==> src/rtl/iram_ctrl_pkg.sv <==
// Shared types and default command bytes for the instruction-RAM load sequencer.
package iram_ctrl_pkg;

    typedef enum logic [1:0] {
        MODE_READ  = 2'd0,
        MODE_WRITE = 2'd1,
        MODE_DBG   = 2'd2,
        MODE_PARK  = 2'd3
    } ram_mode_e;

    typedef enum logic [3:0] {
        IDLE,
        LD_LEN,
        LD_DATA,
        LD_ADV,
        DP_CLR,
        DP_SETTLE,
        DP_SEND,
        DP_STEP,
        FETCH,
        DBG
    } state_e;

    localparam int unsigned DELIM_DEF    = 32'h24;
    localparam int unsigned CMD_LOAD_DEF = 32'h4C;
    localparam int unsigned CMD_DUMP_DEF = 32'h44;

endpackage

==> src/rtl/btn_sync2.sv <==
// Two-flop synchroniser bringing the raw debug button into the clk domain.
module btn_sync2 (
    input  logic clk,
    input  logic rst,
    input  logic d,
    output logic q
);

    logic meta;

    always_ff @(posedge clk) begin
        if (rst) begin
            meta <= 1'b0;
            q    <= 1'b0;
        end else begin
            meta <= d;
            q    <= meta;
        end
    end

endmodule

==> src/rtl/iram_load_sequencer.sv <==
// Arbitrates the instruction RAM between UART load/dump commands, CPU fetch and
// manual debug stepping; drives the RAM's MODE/data/address/DEBUG pins.
module iram_load_sequencer
    import iram_ctrl_pkg::*;
#(
    parameter int unsigned N           = 8,
    parameter int unsigned MAX_ADDRESS = 255,
    parameter int unsigned DELIM       = DELIM_DEF,
    parameter int unsigned CMD_LOAD    = CMD_LOAD_DEF,
    parameter int unsigned CMD_DUMP    = CMD_DUMP_DEF,
    parameter int unsigned SETTLE      = 4
) (
    input  logic         clk,
    input  logic         rst,
    input  logic [N-1:0] rx_data,
    input  logic         rx_valid,
    output logic [N-1:0] tx_data,
    output logic         tx_valid,
    input  logic         tx_ready,
    input  logic [N-1:0] ram_data_out,
    output logic [1:0]   ram_mode,
    output logic [N-1:0] ram_data_in,
    output logic [N-1:0] ram_address,
    output logic         ram_debug,
    input  logic         cpu_req,
    input  logic [N-1:0] cpu_addr,
    output logic         cpu_grant,
    input  logic         dbg_en,
    input  logic         dbg_btn,
    output logic         busy,
    output logic         err,
    output logic [N-1:0] load_count
);

    localparam int unsigned NP1     = N + 1;
    localparam int unsigned LEN_CAP = (32'd1 << N) - 32'd1;
    localparam int unsigned MAX_LEN = ((MAX_ADDRESS + 1) > LEN_CAP) ? LEN_CAP : (MAX_ADDRESS + 1);
    localparam int unsigned SW      = (SETTLE > 1) ? $clog2(SETTLE) : 1;

    localparam logic [N-1:0]   DELIM_B    = N'(DELIM);
    localparam logic [N-1:0]   CMD_LOAD_B = N'(CMD_LOAD);
    localparam logic [N-1:0]   CMD_DUMP_B = N'(CMD_DUMP);
    localparam logic [NP1-1:0] MAX_LEN_W  = NP1'(MAX_LEN);
    localparam logic [SW-1:0]  SETTLE_END = SW'(SETTLE - 1);

    state_e         state;
    ram_mode_e      mode_q;
    logic [NP1-1:0] rem;
    logic [NP1-1:0] cnt;
    logic [N-1:0]   len;
    logic [N-1:0]   pend;
    logic           first;
    logic           hold;
    logic [SW-1:0]  settle_cnt;
    logic           btn_s;
    logic           is_load;
    logic           is_dump;

    btn_sync2 u_btn_sync (
        .clk (clk),
        .rst (rst),
        .d   (dbg_btn),
        .q   (btn_s)
    );

    assign is_load  = rx_valid && (rx_data == CMD_LOAD_B);
    assign is_dump  = rx_valid && (rx_data == CMD_DUMP_B);
    assign ram_mode = mode_q;

    always_ff @(posedge clk) begin
        if (rst) begin
            state       <= IDLE;
            mode_q      <= MODE_PARK;
            tx_data     <= '0;
            tx_valid    <= 1'b0;
            ram_data_in <= '0;
            ram_address <= '0;
            ram_debug   <= 1'b0;
            cpu_grant   <= 1'b0;
            busy        <= 1'b0;
            err         <= 1'b0;
            load_count  <= '0;
            rem         <= '0;
            cnt         <= '0;
            len         <= '0;
            pend        <= '0;
            first       <= 1'b0;
            hold        <= 1'b0;
            settle_cnt  <= '0;
        end else begin
            // Bytes that arrive while the sequencer cannot accept them are lost.
            if (rx_valid && (state inside {LD_ADV, DP_CLR, DP_SETTLE, DP_SEND, DP_STEP, FETCH})) begin
                err <= 1'b1;
            end

            case (state)
                IDLE, DBG: begin
                    ram_debug <= 1'b0;
                    if (is_load) begin
                        state  <= LD_LEN;
                        busy   <= 1'b1;
                        mode_q <= MODE_PARK;
                    end else if (is_dump) begin
                        if (load_count == '0) begin
                            err <= 1'b1;
                        end else begin
                            state  <= DP_CLR;
                            busy   <= 1'b1;
                            mode_q <= MODE_PARK;
                        end
                    end else if (cpu_req) begin
                        state       <= FETCH;
                        mode_q      <= MODE_PARK;
                        cpu_grant   <= 1'b1;
                        ram_address <= cpu_addr;
                    end else if (dbg_en) begin
                        state     <= DBG;
                        mode_q    <= MODE_DBG;
                        ram_debug <= btn_s;
                    end else begin
                        state  <= IDLE;
                        mode_q <= MODE_PARK;
                    end
                end

                LD_LEN: begin
                    if (rx_valid) begin
                        if (rx_data == '0 || NP1'(rx_data) > MAX_LEN_W) begin
                            err   <= 1'b1;
                            busy  <= 1'b0;
                            state <= IDLE;
                        end else begin
                            rem         <= NP1'(rx_data);
                            len         <= rx_data;
                            first       <= 1'b1;
                            hold        <= 1'b0;
                            ram_data_in <= '0;
                            mode_q      <= MODE_WRITE;
                            state       <= LD_DATA;
                        end
                    end
                end

                LD_DATA: begin
                    if (rem == '0) begin
                        // Keep the final byte on the pins for two cycles before parking.
                        if (hold) begin
                            load_count <= len;
                            mode_q     <= MODE_PARK;
                            busy       <= 1'b0;
                            state      <= IDLE;
                        end else begin
                            hold <= 1'b1;
                        end
                    end else if (rx_valid) begin
                        rem <= rem - NP1'(1);
                        if (rx_data == DELIM_B) begin
                            err <= 1'b1;
                        end else if (first) begin
                            ram_data_in <= rx_data;
                            first       <= 1'b0;
                        end else begin
                            ram_data_in <= DELIM_B;
                            pend        <= rx_data;
                            state       <= LD_ADV;
                        end
                    end
                end

                LD_ADV: begin
                    ram_data_in <= pend;
                    state       <= LD_DATA;
                end

                DP_CLR: begin
                    mode_q     <= MODE_DBG;
                    cnt        <= NP1'(load_count);
                    settle_cnt <= '0;
                    state      <= DP_SETTLE;
                end

                DP_SETTLE: begin
                    if (settle_cnt == SETTLE_END) begin
                        tx_data  <= ram_data_out;
                        tx_valid <= 1'b1;
                        state    <= DP_SEND;
                    end else begin
                        settle_cnt <= settle_cnt + SW'(1);
                    end
                end

                DP_SEND: begin
                    if (tx_ready) begin
                        tx_valid <= 1'b0;
                        cnt      <= cnt - NP1'(1);
                        if (cnt == NP1'(1)) begin
                            mode_q <= MODE_PARK;
                            busy   <= 1'b0;
                            state  <= IDLE;
                        end else begin
                            ram_debug <= 1'b1;
                            state     <= DP_STEP;
                        end
                    end
                end

                DP_STEP: begin
                    ram_debug  <= 1'b0;
                    settle_cnt <= '0;
                    state      <= DP_SETTLE;
                end

                FETCH: begin
                    mode_q      <= MODE_PARK;
                    ram_address <= cpu_addr;
                    if (cpu_req) begin
                        cpu_grant <= 1'b1;
                    end else begin
                        cpu_grant <= 1'b0;
                        state     <= IDLE;
                    end
                end

                default: begin
                    mode_q <= MODE_PARK;
                    busy   <= 1'b0;
                    state  <= IDLE;
                end
            endcase
        end
    end

endmodule

==> config.mk <==
export PLATFORM = ihp-sg13g2
export DESIGN_NAME = iram_load_sequencer
export DESIGN_NICKNAME = d
export VERILOG_FILES = /design/src/rtl/iram_ctrl_pkg.sv /design/src/rtl/btn_sync2.sv /design/src/rtl/iram_load_sequencer.sv
export SDC_FILE = /design/constraint.sdc
export NUM_CORES = 1
export LEC_CHECK = 0
export BUFFER_PORTS_ARGS = -buffer_cell sg13g2_buf_2
export CORE_MARGIN = 24
export CORE_UTILIZATION = 55
export DETAILED_ROUTE_END_ITERATION = 10
export PLACE_DENSITY = 0.78
export SLEW_MARGIN = 20
export SYNTH_ARGS = -nofsm -noshare
export SYNTH_HDL_FRONTEND = slang
export SYNTH_HIERARCHICAL = 1
export SYNTH_SLANG_ARGS = --single-unit
==> constraint.sdc <==
create_clock -name clk -period 1.7 [get_ports clk]
set_input_delay 0.085 -clock clk [delete_from_list [all_inputs] [get_ports clk]]
set_output_delay 0.085 -clock clk [all_outputs]
set_load 0.02 [all_outputs]
==> impl_results.md, run 1 <==
- Status: complete, but fails checks
- Failing checks: max-fanout violations
- WP data arrival: 1.67 ns
- Pwr per Cell Area: 565 nW/um^2
- Sequential power share: 52.2%
- Worst vdd ir: 9270 uV
- Clk Latency, worst-skew pair: 0.33 ns
- Resized Gates After CTS: 0
- Area delta synth->final: 23.7%
- # port buffers: 69
- CTS tree: built
- Top layer in use: Metal4
- Largest net degree at the start of global routing: 17
- Required time of the critical path: 1.87 ns
- Post-route ant nets: 0
- Core box area: 15000 sq um
- DRC violations left: 0
- Starting Density: 56.7%
- Worst setup EP type: flip-flop
- Clock buffer count from CTS: 17
- Worst slew pin tran: 0.348 ns
- Fillers: 708
- Sink Count: 83
- Yosys warns: 4
- Worst hold margin: 0.0176 ns
- Final HPWL DP: 13.7 mm
- Commonest cells in the netlist: 83 x dfrbpq_1, 66 x nand2_1, 50 x a21oi_1
- GPL Wtd Cong: 0.518
- Deepest clock path buffer count: 2
- Post-layout util: 70.1%
- Share of cells above drive strength 1: 13.8%
- DR WL Metal4: 975 um
- Tightest Hold Check Type: in2reg
- TNS Setup: 0 ns
- Total grt overflow: 0
- Die X: 173 um
- Final Hold Fails: 0
- Clock transition at path regs: 0.03 ns
- Sw power: 1540 uW
- Register area share after synthesis: 47.7%
- Crit path max fanout: 7
- Rel. slew slack: 86.1%
- Final #Nets: 773
- RSZ-0062 raised after global routing: no
- Max capacitance violation total: 0
- Root Buffer Master: buf_4
- Cell variety after synth: 38
- Net Sw Frac: 25.8%
- Cells after Synth: 544
- CTS H-Tree Depth: 4
- Critical Setup Path Class: reg2reg
- Fmax: 669 MHz
- ANT cells: 0
- Clk pwr share: 21.1%
- Final period util: 87.9%
- Detail Route Metal3 WL: 7.91 mm
- Max-fanout violation count: 1
- Tapcell Cnt: 0
- Pint: 4430 uW
- # rows: 32
- Crit start category: flip-flop
- Most common cell in the netlist: dfrbpq_1
- Initial DRC count: 213
- DRT Wirelength: 17.7 mm
- FF+latch count, synth: 83
- Num ports: 70
- Main synth FF type: dfrbpq_1
- Largest area contributor in the netlist: dfrbpq_1
- Finished Cell Area: 10500 sq um
- Die Height: 173 um
- Lkg Pwr: 0.343 uW
- Total track usage: 8.14%
- Metal2 wire length: 8.81 mm
- Syn_area_per_cell: 15.7 sq um
- Detailed-route vias per instance: 5.75
- Logic pwr share: 26.7%
- Vias in the first global route: 4449
- Pre-Repair DR Iteration Count: 4
- Final setup violation count: 0
- Synthesized area: 8530 sq um
- Synth top area share: 47.7%
- Max-slew violation count: 0
- Synth top area cells: dfrbpq_1 48%, nand2_1 5.6%, a21oi_1 5.3%
- First-pass GRT wire length: 27.8 mm
- Skew final: 0.00291 ns
- Vias: 4332
- CTS Hold Buffers Added: 21
- Drt wl/cell: 23.5 um
- Post-layout min period: 1.49 ns
- Die ar.: 29800 sq um
- Postcts setup bufs: 0
- Antenna violations before repair: 0
- DP Area: 9680 sq um
## kinds of logic after synthesis
logic type | after synthesis | share of synthesized area, %
XOR/XNOR | 3 | 0.511
buffers and inverters | 56 | 5.58
multiplexers | 25 | 5.32
other | 2 | 0.170
flip-flops | 83 | 47.7
AO/OA/AOI/OAI | 127 | 14.7
AND/OR/NAND/NOR | 248 | 26.0
## state kept, by name, summed over array words and instances (netlist names), 4 cells and up
name,flops
pend,8
tx_data,8
ram_data_in,8
cnt,9
ram_address,8
load_count,8
len,8
state,4
rem,9
## final cells by class
type	instances	area, sq um	area share, %
inverter	13	70.8	0.671
clock inverter	13	70.8	0.671
tie	83	602	5.71
sequential	83	4070	38.5
clock buffer	17	392	3.72
timing repair buffer	141	1380	13.1
multi-input combinational	403	3970	37.6
## worst max-delay path: stages (launching register included)
cell      delay, ns
dfrbpq_1       0.25
buf_1          0.16
or2_1          0.16
nor4_1         0.09
and3_2         0.13
nor4_2         0.22
nand2_1        0.13
a221oi_1       0.20
## routing by layer
metal | global-route usage, % | vias to the layer above
Metal5 | 0 | -
Metal4 | 0.0919 | 0
Metal3 | 13.1 | 150
Metal2 | 20.2 | 1915
Metal1 | - | 2267
## cell usage in the layout, fill, tap and decap left out, types with 9 or more instances in the layout
| cell | synthesis | layout |
|---|---|---|
| dfrbpq_1 | 83 | 83 |
| tiehi | 2 | 83 |
| buf_2 | 12 | 70 |
| nand2_1 | 66 | 66 |
| a21oi_1 | 50 | 50 |
| nor2_1 | 46 | 46 |
| buf_1 | 25 | 46 |
| o21ai_1 | 42 | 42 |
| inv_1 | 13 | 26 |
| nor2b_1 | 25 | 25 |
| mux2_1 | 25 | 25 |
| dlygate4sd3_1 | 0 | 25 |
| nor3_1 | 24 | 24 |
| a22oi_1 | 19 | 19 |
| and2_1 | 17 | 17 |
| nand2b_1 | 16 | 16 |
| buf_8 | 3 | 16 |
| nand3_1 | 13 | 13 |
| a21o_1 | 9 | 9 |
## power by group through the flow
stage,clock (uW),combinational (uW),sequential [uW]
final,1260,1590,3110
after global routing,1370,1760,3130
after CTS,1300,1580,3110
after detailed placement,0,1540,3140
after global placement,0,1510,3140
after floorplan,0,1160,3170
## final timing paths
kind | startpoint | to | slack [ns] | cells after the start
worst max-delay path | state[1] | state[0] | 0.21 | 7
worst min-delay path | rx_data[6] | pend[6] | 0.02 | 3
worst max register to register | state[1] | state[0] | 0.21 | 7
worst min register to register | u_btn_sync/meta | u_btn_sync/q | 0.27 | 1
## metrics by stage
stage	total power, uW	setup WS (ns)	std cells
final	5960	0.206	753
after global routing	6270	0.0400	753
after CTS	5990	0.217	749
after detailed placement	4680	0.232	698
after global placement	4650	0.242	698
after floorplan	4330	0.460	625
No activity file was read; power rests on OpenSTA's default activity.
==> run 2, diff against run 1 <==
CORE_ASPECT_RATIO = 0.6   (was unset)
clock period = 1.5 ns   (was 1.7 ns; I/O delays follow)
==> run 2 against run 1 <==
Net effect:
- core utilization increased by 4.3 points
- non-clock buffer count down 2
- sequential share of layout area decreased by 0.98 points
- largest power group unchanged
- die area increased by 1.3%
- clock power is 88% higher
- maximum frequency grew 4.0%
- largest cell class unchanged
- global-route usage is 0.82 points higher
- critical path type unchanged
- the run still ends with max-fanout violations unresolved
- setup slack lost 0.14 ns
- final cell count shrank 0.27%
==> impl_results.md, run 2 (synthesized netlist as in run 1, its figures left out) <==
- Final period util: 95.7% (+7.8 points)
- Max-fanout violation count: 1 (unchanged)
- Max-slew violation count: 0 (unchanged)
- Fmax: 696 MHz (+4.0%)
- Die Height: 144 um (-16%)
- Die ar.: 30100 sq um (+1.3%)
- Share of cells above drive strength 1: 15.4% (+1.6 points)
- CTS tree: built
- Pwr per Cell Area: 725 nW/um^2 (+28%)
- DRC violations left: 0 (unchanged)
- Post-layout util: 74.4% (+4.3 points)
- Most frequent cells in the layout: 83 x dfrbpq_1, 83 x tiehi, 73 x buf_2
- WP data arrival: 1.61 ns (-0.06 ns)
- Initial DRC count: 328 (+54%)
- Drt wl/cell: 26.8 um (+14%)
- DRT Wirelength: 20.2 mm (+14%)
- Pre-Repair DR Iteration Count: 5 (+1)
- Top flop regs: cnt: 9 flops, rem: 9 flops
- Final #Nets: 771 (-0.26%)
- ANT cells: 0 (unchanged)
- Final setup violation count: 0 (unchanged)
- Total grt overflow: 0 (unchanged)
- Root Buffer Master: buf_8
- Worst slew pin tran: 0.285 ns (-0.0629 ns)
- Die X: 209 um (+21%)
- Crit start category: flip-flop
- Worst setup EP type: flip-flop
- First-pass GRT wire length: 31.3 mm (+12%)
- Crit path max fanout: 8 (+1)
- TNS Setup: 0 ns (unchanged)
- Clock transition at path regs: 0.03 ns (about the same)
- Failing checks: max-fanout violations
- Largest net degree at the start of global routing: 17 (unchanged)
- Final Power: 7840 uW (+32%)
- Lkg Pwr: 0.306 uW (-11%)
- GPL Wtd Cong: 0.546 (+5.4%)
- Worst vdd ir: 10200 uV (+10%)
- Clock buffer count from CTS: 17 (unchanged)
- # port buffers: 69 (unchanged)
- Max capacitance violation total: 0 (unchanged)
- Required time of the critical path: 1.67 ns (-0.20 ns)
- Sink Count: 83 (unchanged)
- Area delta synth->final: 26.9%
- Final Hold Fails: 0 (unchanged)
- RSZ-0062 raised after global routing: no
- Antenna violations before repair: 0 (unchanged)
- Starting Density: 58.6% (+1.9 points)
- Total track usage: 8.95% (+0.82 points)
- Final HPWL DP: 15.4 mm (+12%)
- Skew final: 0.00646 ns (+0.00354 ns)
- CTS H-Tree Depth: 4 (unchanged)
- Tightest Hold Check Type: in2reg
- Num ports: 70 (unchanged)
- Critical Setup Path Class: reg2reg
- Clk Latency, worst-skew pair: 0.29 ns (-0.04 ns)
- # rows: 24 (-25%)
- Deepest clock path buffer count: 2 (unchanged)
- Status: complete, but fails checks
- Vias: 4605 (+6.3%)
- Vias in the first global route: 4602 (+3.4%)
- Tapcell Cnt: 0 (unchanged)
- Post-layout min period: 1.44 ns (-0.0580 ns)
- Detailed-route vias per instance: 6.13 (+6.6%)
- Core box area: 14500 sq um (-3.3%)
- Post-route ant nets: 0 (unchanged)
- Rel. slew slack: 88.6% (+2.5 points)
==> run 2: cell count changes in the layout (fill, tap and decap cells not counted), moves of 2 or more <==
| cell | delta |
|---|---|
| buf_1 | +9 |
| buf_2 | +3 |
| nor4_2 | +2 |
| buf_16 | +16 |
| nor2_2 | +3 |
| dlygate4sd3_1 | -14 |
| buf_8 | -15 |
| nor4_1 | -2 |
| nor2_1 | -3 |
==> run 2: report_power, final <==
part / switching (uW) / total (uW) / internal (uW)
clock: 751 / 2370 / 1620
sequential: 147 / 3540 / 3390
combinational: 1110 / 1930 / 824
==> run 2: final timing paths <==
check                        from              to  slack, ns  cells after the start
setup / recovery         state[3]  ram_address[2]       0.06                      6
hold / removal           rx_valid          rem[8]       0.03                      2
setup reg to reg         state[3]  ram_address[2]       0.06                      6
hold reg to reg   u_btn_sync/meta    u_btn_sync/q       0.27                      1
==> run 2: metal layers <==
metal   track usage, %  up-vias  routed length, um
Metal5               0        -                 70
Metal4           0.229        8               1150
Metal3            15.7      243               9740
Metal2            20.2     2090               9200
Metal1               -     2264                  -
==> run 2: timing repair <==
action | CTS | global route
setup buffers | 0 | 2
hold buffers | 11 | 0
hold endpoints to repair | 12 | 0
gates resized for setup | 0 | 11
setup endpoints to repair | 0 | 57
==> run 2: metrics by stage <==
| stage | worst slack (ns) | cell area, sq um | cells | hold WS, ns |
|---|---|---|---|---|
| floorplan | 0.260 | 9110 | 625 | 0.128 |
| global placement | 0.0616 | 9750 | 708 | 0.233 |
| detailed placement | 0.0222 | 9750 | 708 | 0.238 |
| CTS | 0.0371 | 10800 | 749 | 0.00295 |
| global route | 0.000901 | 10800 | 751 | 0.000947 |
| finish | 0.0641 | 10800 | 751 | 0.0319 |
==> run 2: worst max-delay path: stages, from the launching register on <==
cell      delay [ns]
dfrbpq_1        0.27
buf_1           0.15
inv_1           0.14
nor4_1          0.26
a21o_2          0.23
mux2_1          0.19
nor2b_1         0.07
==> run 2: cell type report <==
class,count,area (sq um)
tie,83,602
fill,633,3720
multi-input combinational,403,4020
clock inverter,13,70.8
timing repair buffer,139,1240
clock buffer,17,749
sequential,83,4070
inverter,13,70.8
